[config.mk]
export PLATFORM = asap7
export DESIGN_NAME = mig_mem_loader
export DESIGN_NICKNAME = d
export VERILOG_FILES = /design/src/rtl/mig_mem_loader.sv
export SDC_FILE = /design/constraint.sdc
export NUM_CORES = 1
export LEC_CHECK = 0
export BUFFER_PORTS_ARGS = -buffer_cell BUFx4_ASAP7_75t_R
export CAP_MARGIN = 20
export CORE_AREA = 1 1 12.7 8.3
export CORNER = BC
export DETAILED_ROUTE_END_ITERATION = 16
export DIE_AREA = 0 0 13.7 9.3
export PLACE_DENSITY = 0.75
export REMOVE_ABC_BUFFERS = 1
export SYNTH_ARGS = -nofsm -noshare
export SYNTH_HDL_FRONTEND = slang
export SYNTH_SLANG_ARGS = --single-unit
[constraint.sdc]
# times in ps, capacitances in fF
create_clock -name clk -period 160 [get_ports clk]
set_input_delay 0 -clock clk [delete_from_list [all_inputs] [get_ports clk]]
set_output_delay 0 -clock clk [all_outputs]
set_load 0.5 [all_outputs]
[src/rtl/mig_mem_loader.sv]
// mig_mem_loader: streams a block of words into the shared SRAM, hands the
// bus to the majority decoder, waits for its pass to finish, then pulses done.
// All outputs are decoded from the state register or come straight from
// registers, so in_valid never reaches the SRAM controls combinationally.
module mig_mem_loader #(
  parameter int DATA_W = 32,
  parameter int ADDR_W = 5
) (
  input  logic              clk,
  input  logic              rst,
  input  logic              start,
  input  logic [ADDR_W-1:0] base_addr,
  input  logic [ADDR_W-1:0] load_count,
  input  logic              in_valid,
  input  logic [DATA_W-1:0] in_data,
  output logic              in_ready,
  output logic [ADDR_W-1:0] address_MIG,
  output logic [DATA_W-1:0] wr_data,
  output logic              drive_bus,
  output logic              CS,
  output logic              WE,
  output logic              OE,
  output logic              enable,
  output logic [ADDR_W-1:0] address_start,
  input  logic              exec_done,
  output logic              busy,
  output logic              done
);

  localparam logic [2:0] S_IDLE    = 3'd0;
  localparam logic [2:0] S_WAIT    = 3'd1;
  localparam logic [2:0] S_WRITE   = 3'd2;
  localparam logic [2:0] S_RELEASE = 3'd3;
  localparam logic [2:0] S_RUN     = 3'd4;
  localparam logic [2:0] S_DONE    = 3'd5;

  logic [2:0]        state_p0;
  logic [ADDR_W-1:0] addr_p0;
  logic [ADDR_W-1:0] base_p0;
  logic [ADDR_W-1:0] cnt_p0;
  logic [DATA_W-1:0] data_p0;

  // Address step; natural overflow gives the 31 -> 0 wrap of the SRAM.
  function automatic logic [ADDR_W-1:0] addr_inc(input logic [ADDR_W-1:0] a);
    return a + ADDR_W'(1);
  endfunction

  // Job sequencing: load words one handshake at a time, turn the bus around,
  // then let the decoder run until it reports a finished pass.
  always_ff @(posedge clk or posedge rst) begin
    if (rst) begin
      state_p0 <= S_IDLE;
    end else begin
      case (state_p0)
        S_IDLE:    if (start) state_p0 <= S_WAIT;
        S_WAIT:    if (in_valid) state_p0 <= S_WRITE;
        S_WRITE:   state_p0 <= (cnt_p0 == '0) ? S_RELEASE : S_WAIT;
        S_RELEASE: state_p0 <= S_RUN;
        S_RUN:     if (exec_done) state_p0 <= S_DONE;
        S_DONE:    state_p0 <= S_IDLE;
        default:   state_p0 <= S_IDLE;
      endcase
    end
  end

  // Job parameters, running address/count and the word being written.
  // The last write leaves the address on the final word rather than stepping.
  always_ff @(posedge clk or posedge rst) begin
    if (rst) begin
      addr_p0 <= '0;
      base_p0 <= '0;
      cnt_p0  <= '0;
      data_p0 <= '0;
    end else begin
      case (state_p0)
        S_IDLE: begin
          if (start) begin
            base_p0 <= base_addr;
            addr_p0 <= base_addr;
            cnt_p0  <= load_count;
          end
        end
        S_WAIT: begin
          if (in_valid) data_p0 <= in_data;
        end
        S_WRITE: begin
          if (cnt_p0 != '0) begin
            cnt_p0  <= cnt_p0 - ADDR_W'(1);
            addr_p0 <= addr_inc(addr_p0);
          end
        end
        default: ;
      endcase
    end
  end

  assign in_ready      = (state_p0 == S_WAIT);
  assign CS            = (state_p0 == S_WRITE);
  assign WE            = (state_p0 == S_WRITE);
  assign drive_bus     = (state_p0 == S_WRITE);
  assign OE            = 1'b0;
  assign enable        = (state_p0 == S_RUN);
  assign done          = (state_p0 == S_DONE);
  assign busy          = (state_p0 != S_IDLE);
  assign address_MIG   = addr_p0;
  assign address_start = base_p0;
  assign wr_data       = data_p0;

endmodule

# Word level (Yosys, flattened, before mapping)
# Cells that the tools add are included.
# classes
addsub	2
n_eq_ne	9
muxes	11
reduce_logical	9
# ops
operator	count
5-bit 2-to-1 mux	4
5-bit case mux with 2 select lines	2
3-bit case mux with 5 select lines	1
3-bit 2-to-1 mux	3
3-bit by 2-bit == test with 1-bit output, second input constant	2
3-bit == test, second input constant	2
3-bit AND reduction	2
5-bit by 1-bit adder with 5-bit output, second input constant	1
5-bit zero test	1
5-bit nonzero test	1
5-bit by 1-bit subtractor with 5-bit output, second input constant	1
2-bit by 1-bit inequality test with 1-bit output, second input constant	2
2-bit inequality test, second input constant	2
2-bit AND reduction	2
3-bit by 1-bit == test with 1-bit output, second input constant	1
3-bit zero test	1
3-bit nonzero test	1
2-bit 2-to-1 mux	1
2-bit nonzero test	1
# totals
word_cells	36
regBits	50
input_bits	47

# Logic depth before layout (Yosys ltp)
# Gate-level depths: netlist (run 1).
# logic_depth
ltp_word	3
ltp_mapped	7

# Worst setup path before layout (run 1)
# OpenSTA, ideal clock, no wires.
# synth_timing
path_type	flip-flop to flip-flop
start	reg cnt_p0[3]
end	reg cnt_p0[3]
synth_period_minus_slack_ps	182.0
path_stages_with_launch	6
required_ps	145.1
setup_slack_ps	-22.0
t_arrival_ps	167.1
n_path_buf	1
path_cell_list	DFFASRHQNx1 > AND5x1 > OR4x2 > BUFx6f > NAND3x1 > AND4x2
# synth_between
elab_chain_cells	3
# synth_rtl
item	line	text
start: declaration	40	logic [ADDR_W-1:0] cnt_p0;
start signal: assignment	80	cnt_p0 <= load_count;
start signal: assignment	88	cnt_p0 <= cnt_p0 - ADDR_W'(1);
5-bit by 1-bit subtractor with 5-bit output / 5-bit nonzero test (equally long branches)	88, 87	
5-bit 2-to-1 mux / 2-bit by 1-bit inequality test with 1-bit output (equally long branches)	--	
5-bit case mux with 2 select lines / 3-bit AND reduction (equally long branches)	--	
# Several ways; a longest one is shown, not always the timed one. The select of a mux whose other input is x is not followed.
# A chain may end at the register's enable or synchronous reset.

# Final worst setup path (run 1)
# layout_timing
start	reg state_p0[1]
end	reg data_p0[16] (netlist: wr_data[16])
# layout_between
elab_chain_cells	2
# layout_rtl
item	line	text
start: declaration	37	logic [2:0] state_p0;
start signal: assignment	57	S_WRITE: state_p0 <= (cnt_p0 == '0) ? S_RELEASE : S_WAIT;
3-bit by 1-bit == test with 1-bit output	75	case (state_p0)
2-bit AND reduction (no line)	--	
end signal: assignment	84	if (in_valid) data_p0 <= in_data;
end: declaration	41	logic [DATA_W-1:0] data_p0;
# Every way passes these cells.

==> results of run 1 <==
==> sequential cells by signal, indices dropped and copies added (netlist names) <==
name           flops
address_MIG        5
address_start      5
cnt_p0             5
state_p0           3
wr_data           32
==> cell usage after synthesis, drive strengths merged, types with 2 or more instances <==
| master | number |
|---|---|
| AND3 | 6 |
| AND4 | 2 |
| AND5 | 2 |
| AO21 | 8 |
| AO22 | 7 |
| AOI22 | 5 |
| BUF | 17 |
| DFFASRHQN | 50 |
| INV | 54 |
| NAND2 | 38 |
| NOR2 | 2 |
| OA21 | 39 |
| OA211 | 3 |
| OAI21 | 4 |
| OR2 | 3 |
| OR3 | 6 |
| OR4 | 5 |
| OR5 | 2 |
==> power groups by stage <==
stage	combinational, mW	sequential, mW	clock, mW
floorplan	0.919	1.04	0
global placement	1.66	1.01	0
detailed placement	1.68	1.02	0
CTS	1.85	1.00	0.232
global route	2.02	1.02	0.242
finish	1.95	1.01	0.229
==> worst max-delay path, stage by stage, from the launching register on <==
cell	delay (ps)
DFFASRHQNx1	48
BUFx3	16
NAND2x1	8
OR3x2	36
BUFx12f	21
NAND2x1	11
OA21x2	17
==> cells by family (layout without fill, tap and decap cells) <==
group,Yosys count,after routing
buffers and inverters,71,317
other,2,51
AO/OA/AOI/OAI,71,71
flip-flops,50,50
AND/OR/NAND/NOR,67,68
==> metal layers <==
metal  up-vias  share of wire [%]
M5           0                5.4
M7           -                  0
M2        1960                 36
M3         279                 47
M1        1384                  -
M6           0                  0
M4          54                 11
==> cell type report <==
class | count | area, um2 | share of cell area (%)
Timing Repair Buffer | 256 | 23.2 | 36.3
Sequential cell | 50 | 19.0 | 29.7
Multi-Input combinational cell | 139 | 14.8 | 23.2
Inverter | 54 | 2.49 | 3.91
Tie cell | 51 | 2.23 | 3.50
Tap cell | 52 | 1.52 | 2.38
Clock buffer | 7 | 0.656 | 1.03
==> final timing paths <==
| path | startpoint | to | cells after the start |
|---|---|---|---|
| worst max-delay path | state_p0[1]$_DFFE_PP0P_ | wr_data[16]$_DFFE_PP0P_ | 6 |
| worst max register to register | state_p0[1]$_DFFE_PP0P_ | wr_data[16]$_DFFE_PP0P_ | 6 |
| worst min register to register | address_MIG[4]$_DFFE_PP0P_ | address_MIG[4]$_DFFE_PP0P_ | 1 |
| worst min-delay path | base_addr[3] | address_start[3]$_DFFE_PP0P_ | 4 |
| min in group asynchronous | rst | wr_data[29]$_DFFE_PP0P_ | 4 |
| max in group asynchronous | rst | wr_data[0]$_DFFE_PP0P_ | 4 |
==> what timing repair did <==
item	4_1_cts	5_1_grt
resized for setup	22	17
hold buffers	101	15
endpoints found under the hold margin	80	15
pin swaps	8	8
gates cloned	1	0
endpoints found under the setup margin	56	52
setup buffers	7	5
==> flow_summary.json, run 1 <==
{
  "outcome": "finished with violations",
  "violations": "negative setup slack",
  "hold_viol_final": 0,
  "m2Wirelength_um": 372,
  "via_per_inst": 6.04,
  "synth_largest_area_cell": "DFFASRHQNx1",
  "fin_tns_setup_ps": -535,
  "hold_class": "input pin to flip-flop",
  "mostFrequentLayoutCell": "BUFx2",
  "ys_warn_count": 1,
  "startpoint_type": "flip-flop",
  "port_buffers": 95,
  "synth_ff_type": "DFFASRHQNx1",
  "fp.dieW_um": 13.7,
  "grt-ovfl-total": 0,
  "async_flop_share_pct": 100,
  "io-pin-count": 97,
  "rrSetupSlack_ps": -15,
  "fillers": 382,
  "ys_ff_latch": 50,
  "netlist_area_um2": 37.5,
  "grt_max_degree": 51,
  "rsz0062_at_grt": "yes",
  "path_clk_slew_ps": 22,
  "required_ps": 190,
  "dp_slack_ps": -15.9,
  "clkPwrFrac_pct": 7.2,
  "cp_max_fo": 22,
  "ys_seq_area_share_pct": 50.5,
  "peakVddDrop_mv": 12.2,
  "leakage_nw": 36.9,
  "grt_pass1_vias": 3308,
  "die_h_um": 9.30,
  "hold_ws_ps": 0.0827,
  "final_core_util_pct": 77.9,
  "mostFrequentLayoutCells": "118 x BUFx2, 94 x BUFx4, 50 x INVx1, 50 x DFFASRHQNx1, 50 x TIEHIx1",
  "finalCritPeriodShare_pct": 110,
  "clockBufferDepth": 2,
  "power_density_nw_per_um2": 50000,
  "drive_gt1_share_pct": 59.2,
  "drt_iter0_markers": 101,
  "drc": 0,
  "synthAdderAreaFrac_pct": 0,
  "synth_comb_area_leader": "compound AO/OA/AOI/OAI gates",
  "cts_tree": "built",
  "rows": 26,
  "stdcell_area_um2": 63.8,
  "setup_ws_ps": -15.3,
  "switching_share_pct": 33.6,
  "ctsRootBufferMaster": "BUFx4",
  "insertion_delay_ps": 42,
  "dpl_cell_area_um2": 52.3,
  "htreeDepth": 2,
  "power.switching_mw": 1.07,
  "worst_pin_slew_ps": 119,
  "m3_usage_pct": 18.3,
  "pwr-share-comb_pct": 61.2,
  "m2_usage_pct": 21.4,
  "critical_path_class": "flip-flop to flip-flop",
  "synth.distinct_cells": 37,
  "p_int_mw": 2.12,
  "maxCapViolations": 0,
  "gp_congestion": 0.549,
  "dp_hpwl_um": 669,
  "routed_wl_mm": 1.03,
  "gr-usage-m4_pct": 2.93,
  "synth.top_cell.area_share_pct": 50.5,
  "grt_pass1_wl_mm": 1.54,
  "dr_wl_m3_um": 487,
  "synth-compound-area-share_pct": 21.2,
  "yosys.area_share.simple_pct": 17.0,
  "fmax_mhz": 5700,
  "die_area_um2": 127,
  "grt_most_used_layer": "M2",
  "synth_xor_area_share_pct": 0,
  "cts_buffers": 5,
  "worstPathArrival_ps": 205,
  "track_usage_pct": 9.39,
  "vias": 3677,
  "syn_to_final_growth_pct": 70.2,
  "nets": 604,
  "seq_power_share_pct": 31.6,
  "initial_core_util_pct": 45.8,
  "core_area_um2": 81.9,
  "postSynthCellCount": 261,
  "final_max_slew_viol_count": 0,
  "endpoint_kind": "flip-flop",
  "wl_m4_um": 112,
  "setup_viol": 50,
  "dp.cells": 473,
  "stdcell_count": 609,
  "fin_crit_ps": 175,
  "fin_skew_ps": 2.77,
  "cts.sinks": 50,
  "ys_top_cells_by_area": "DFFASRHQNx1 51%, OA21x2 11%, NAND2x1 8.6%",
  "slew_headroom_pct": 62.9,
  "wl_per_cell_um": 1.69,
  "ant_nets": 0,
  "dr.pass1.iters": 3,
  "power_mw": 3.19,
  "antenna_cells": 0,
  "synth_area_per_cell_um2": 0.144
}
Note: power is estimated with default switching activity, not from simulation.
==> inputs of run 2 (changes only) <==
- CORE_AREA: 1 1 12.7 8.3 -> 1 1 10.8 11
- DIE_AREA: 0 0 13.7 9.3 -> 0 0 11.8 12
- PLACE_DENSITY: 0.75 -> 0.66
==> flow_summary.json, run 2 (same netlist as run 1, synthesis figures left out) <==
{
  "hold_class": "input pin to flip-flop",
  "fmax_mhz": 5340,
  "worstPathArrival_ps": 217,
  "clockBufferDepth": 2,
  "ant_nets": 0,
  "io-pin-count": 97,
  "mostFrequentLayoutCell": "BUFx2",
  "power_mw": 3.43,
  "grt-ovfl-total": 0,
  "stdcell_area_um2": 68.7,
  "slew_headroom_pct": 62.3,
  "crit_start": "state_p0[1]$_DFFE_PP0P_",
  "rsz0062_at_grt": "yes",
  "power.switching_mw": 1.16,
  "grt_max_degree": 51,
  "wl_m4_um": 101,
  "holdPathEnd": "address_start[2]$_DFFE_PP0P_",
  "insertion_delay_ps": 43,
  "htreeDepth": 2,
  "holdPathStages": 4,
  "nets": 636,
  "r2r-start": "state_p0[1]$_DFFE_PP0P_",
  "critical_path_class": "flip-flop to flip-flop",
  "drive_gt1_share_pct": 63.2,
  "setup_viol": 56,
  "maxCapViolations": 0,
  "m2Wirelength_um": 352,
  "antenna_cells": 0,
  "vias": 3652,
  "grt_pass1_vias": 3569,
  "power_density_nw_per_um2": 49900,
  "drt_iter0_markers": 57,
  "die_h_um": 12,
  "clkPwrFrac_pct": 6.3,
  "dr_wl_m3_um": 538,
  "hold_viol_final": 0,
  "endpoint_kind": "flip-flop",
  "dr.pass1.iters": 4,
  "ctsRootBufferMaster": "BUFx2",
  "switching_share_pct": 34.0,
  "routed_wl_mm": 1.03,
  "rrSetupSlack_ps": -27,
  "wl_per_cell_um": 1.56,
  "r2r-end": "wr_data[6]$_DFFE_PP0P_",
  "fin_tns_setup_ps": -1064,
  "dr.max_layer_used": "M5",
  "fillers": 461,
  "peakVddDrop_mv": 15.6,
  "dp_hpwl_um": 630,
  "required_ps": 190,
  "p_int_mw": 2.26,
  "via_per_inst": 5.52,
  "largest_reg_flops": 32,
  "leakage_nw": 41.6,
  "path_clk_slew_ps": 33,
  "syn_to_final_growth_pct": 83.3,
  "mostFrequentLayoutCells": "136 x BUFx2, 88 x BUFx4, 50 x INVx1, 50 x DFFASRHQNx1, 50 x TIEHIx1",
  "rows": 36,
  "cts.sinks": 50,
  "dp_slack_ps": -13.9,
  "die_area_um2": 142,
  "violations": "negative setup slack",
  "cp_max_fo": 6,
  "cts_tree": "built",
  "fin_skew_ps": 4.86,
  "cts_buffers": 5,
  "initial_core_util_pct": 39.5,
  "track_usage_pct": 8.53,
  "fin_crit_ps": 187,
  "dpl_cell_area_um2": 53.5,
  "startpoint_type": "flip-flop",
  "seq_power_share_pct": 29.7,
  "pwr-share-comb_pct": 64.0,
  "port_buffers": 95,
  "final_max_slew_viol_count": 0,
  "finalCritPeriodShare_pct": 117,
  "hold_start": "start",
  "fp.dieW_um": 11.8,
  "outcome": "finished with violations",
  "grt_pass1_wl_mm": 1.61,
  "worst_pin_slew_ps": 121,
  "core_area_um2": 95.0,
  "setup_ws_ps": -27.3,
  "drc": 0,
  "gp_congestion": 0.512,
  "worstRegToRegCells": 8
}
[run 2: worst max-delay path by stage]
stage                                    endpoint  slack [ps]  cells after the start
final                      wr_data[6]$_DFFE_PP0P_         -27                      8
after global routing      wr_data[12]$_DFFE_PP0P_         -31                      8
after CTS                 wr_data[14]$_DFFE_PP0P_         -24                      8
after detailed placement  wr_data[28]$_DFFE_PP0P_         -14                      5
after global placement      cnt_p0[3]$_DFFE_PP0P_         -11                      5
after floorplan            wr_data[0]$_DFFE_PP0P_        -146                      3
[run 2: worst max-delay path: stages, from the launching register on]
cell         delay (ps)
DFFASRHQNx1          47
BUFx6f               15
BUFx6f               13
NAND2x2               6
OR3x2                33
BUFx6f               19
BUFx12f              15
NAND2x2               7
OA21x2               17
[run 2: layer usage]
metal / track usage (%) / vias up
M4: 3.32 / 42
M1: - / 1449
M2: 18.1 / 1941
M7: 0 / -
M6: 0 / 0
M5: 2.63 / 0
M3: 17.7 / 220
[run 2: stage by stage]
step / std cells / hold WS [ps] / util, %
2_1_floorplan: 293 / 2.92 / -
3_3_place_gp: 499 / 21.2 / 56.3
3_5_place_dp: 499 / 21.5 / 56.3
4_1_cts: 636 / -2.81 / 69.6
5_1_grt: 662 / 2.46 / 72.3
6_report: 662 / 3.18 / 72.3
[run 2: power by group through the flow]
stage | registers [mW] | logic [mW] | clock network (mW)
final | 1.02 | 2.19 | 0.215
after global routing | 1.03 | 2.28 | 0.229
after CTS | 1.00 | 2.10 | 0.220
after detailed placement | 1.01 | 1.71 | 0
after global placement | 1.01 | 1.70 | 0
after floorplan | 1.04 | 0.919 | 0
[run 2: cell type report]
| type | instances | area [um2] | area share (%) |
|---|---|---|---|
| clock buffers | 6 | 0.437 | 0.636 |
| clock inverters | 2 | 0.160 | 0.233 |
| inverters | 54 | 2.49 | 3.63 |
| multi-input cells | 139 | 15.6 | 22.8 |
| flip-flops and latches | 50 | 19.0 | 27.6 |
| well taps | 72 | 2.10 | 3.05 |
| tie cells | 51 | 2.23 | 3.25 |
| repair buffers | 288 | 26.7 | 38.9 |
[run 2: timing repair]
action	in CTS	in global routing
cloned	2	1
endpoints found under the hold margin	99	23
gates resized for setup	56	17
setup buffers	21	6
hold buffers	107	22
setup endpoints to repair	55	56
pin swaps	14	9
==> inputs of run 3 (changes only) <==
- CELL_PAD_IN_SITES_DETAIL_PLACEMENT: not set -> 1
- CELL_PAD_IN_SITES_GLOBAL_PLACEMENT: not set -> 1
- CORE_AREA: 1 1 10.8 11 -> 1 1 11.4 11.6
- DIE_AREA: 0 0 11.8 12 -> 0 0 12.4 12.6
- PLACE_DENSITY: 0.66 -> 0.74
==> flow_summary.json, run 3 (same netlist as run 1, synthesis figures left out) <==
{
  "fp.dieW_um": 12.4,
  "io-pin-count": 97,
  "track_usage_pct": 9.09,
  "mostFrequentLayoutCells": "137 x BUFx2, 89 x BUFx4, 50 x INVx1, 50 x DFFASRHQNx1, 50 x TIEHIx1",
  "required_ps": 160,
  "fin_crit_ps": 184,
  "power.switching_mw": 1.16,
  "r2r-start": "state_p0[2]$_DFFE_PP0P_",
  "ant_nets": 0,
  "cp_max_fo": 3,
  "die_h_um": 12.6,
  "hold_viol_final": 0,
  "violations": "negative setup slack",
  "outcome": "finished with violations",
  "finalCritPeriodShare_pct": 115,
  "hold_start": "start",
  "critical_path_class": "flip-flop to primary output",
  "power_mw": 3.42,
  "rsz0062_at_grt": "yes",
  "p_int_mw": 2.26,
  "slew_headroom_pct": 65.7,
  "dr.max_layer_used": "M5",
  "stdcell_area_um2": 67.7,
  "vias": 3820,
  "drc": 0,
  "fillers": 858,
  "fin_skew_ps": 4.13,
  "cts.sinks": 50,
  "die_area_um2": 156,
  "port_buffers": 95,
  "grt_pass1_wl_mm": 1.82,
  "r2r-end": "wr_data[21]$_DFFE_PP0P_",
  "grt_pass1_vias": 3737,
  "final_max_slew_viol_count": 0,
  "htreeDepth": 2,
  "worstPathArrival_ps": 184,
  "routed_wl_mm": 1.33,
  "clockBufferDepth": 2,
  "largest_reg_flops": 32,
  "syn_to_final_growth_pct": 80.4,
  "mostFrequentLayoutCell": "BUFx2",
  "dr.pass1.iters": 2,
  "dp.cells": 499,
  "maxCapViolations": 0,
  "grt-ovfl-total": 0,
  "via_per_inst": 5.77,
  "drt_iter0_markers": 44,
  "pwr-share-comb_pct": 62.1,
  "stdcell_count": 662,
  "dr_wl_m3_um": 728,
  "dp_hpwl_um": 681,
  "dpl_cell_area_um2": 53.3,
  "insertion_delay_ps": 43,
  "m2Wirelength_um": 435,
  "core_area_um2": 106,
  "power_density_nw_per_um2": 50500,
  "dp_slack_ps": -18.5,
  "switching_share_pct": 33.9,
  "hold_class": "input pin to flip-flop",
  "leakage_nw": 40.1,
  "wl_per_cell_um": 2.01,
  "holdPathStages": 4,
  "holdPathEnd": "address_start[2]$_DFFE_PP0P_",
  "startpoint_type": "flip-flop",
  "grt_max_degree": 51,
  "antenna_cells": 0,
  "wl_m4_um": 122,
  "fmax_mhz": 5430,
  "rows": 38,
  "path_clk_slew_ps": 32,
  "endpoint_kind": "primary output",
  "drive_gt1_share_pct": 61.1,
  "initial_core_util_pct": 35.3,
  "nets": 633,
  "cts_buffers": 5,
  "setup_viol": 56,
  "setup_ws_ps": -24.0,
  "peakVddDrop_mv": 15.8,
  "seq_power_share_pct": 29.8,
  "rrSetupSlack_ps": -21,
  "gp_congestion": 0.502,
  "worstRegToRegCells": 6,
  "worst_pin_slew_ps": 110,
  "ctsRootBufferMaster": "BUFx2",
  "cts_tree": "built",
  "clkPwrFrac_pct": 8.1
}
## run 3: cell types whose count changed in the layout (fill, tap and decap cells not counted), sizes merged
| cell | before | now |
|---|---|---|
| BUF | 294 | 291 |
| OR3 | 6 | 7 |
| INV | 56 | 54 |
## run 3: through the flow
step                hold slack, ps  utilization (%)  setup TNS [ps]
global placement              21.8             50.1            -301
finish                        2.46             63.6            -786
CTS                          -2.72             61.2            -886
floorplan                     2.92                -           -5201
detailed placement            21.8             50.1            -363
global route                 0.284             63.6           -1030
## run 3: power by group through the flow
stage / clock network, mW / registers [mW] / logic [mW]
floorplan: 0 / 1.04 / 0.919
global placement: 0 / 1.01 / 1.68
detailed placement: 0 / 1.02 / 1.70
CTS: 0.281 / 0.997 / 2.01
global route: 0.296 / 1.03 / 2.20
finish: 0.278 / 1.02 / 2.12
## run 3: per-layer routing
| metal | track usage [%] | up-vias |
|---|---|---|
| M2 | 18.2 | 2114 |
| M3 | 20.7 | 218 |
| M5 | 2.25 | 0 |
| M1 | - | 1444 |
| M7 | 0 | - |
| M4 | 2.72 | 44 |
| M6 | 0 | 0 |
## run 3: final cells by class
class / instances / area (um2) / share of cell area [%]
Timing Repair Buffer: 284 / 25.9 / 38.2
Tie cell: 51 / 2.23 / 3.30
Inverter: 54 / 2.48 / 3.66
Tap cell: 76 / 2.22 / 3.28
Multi-Input combinational cell: 140 / 15.1 / 22.3
Sequential cell: 50 / 19.0 / 28.0
Clock buffer: 7 / 0.831 / 1.23
## run 3: how the worst max path moves through the flow
stage                       startpoint                      to  slack [ps]  cells past startpoint
2_1_floorplan  state_p0[1]$_DFFE_PP0P_  wr_data[0]$_DFFE_PP0P_        -146                      3
3_3_place_gp   state_p0[0]$_DFFE_PP0P_   cnt_p0[3]$_DFFE_PP0P_         -14                      5
3_5_place_dp   state_p0[0]$_DFFE_PP0P_   cnt_p0[3]$_DFFE_PP0P_         -19                      5
4_1_cts        state_p0[0]$_DFFE_PP0P_                      CS         -24                      7
5_1_grt        state_p0[0]$_DFFE_PP0P_                      WE         -32                      7
6_report       state_p0[0]$_DFFE_PP0P_                      WE         -24                      7
## run 3: critical path, cell delays in order, from the launching register on
cell,delay (ps)
DFFASRHQNx1,50
BUFx6f,16
INVx4,5
OR3x2,26
INVx3,8
BUFx6f,12
BUFx6f,12
BUFx6f,11
## run 3: repair_timing
| item | in CTS | in global routing |
|---|---|---|
| hold buffers | 106 | 22 |
| setup buffers | 19 | 3 |
| pin swaps | 11 | 4 |
| gates cloned | 4 | 4 |
| gates resized for setup | 34 | 12 |
| setup endpoints to repair | 56 | 56 |
| hold endpoints to repair | 99 | 23 |
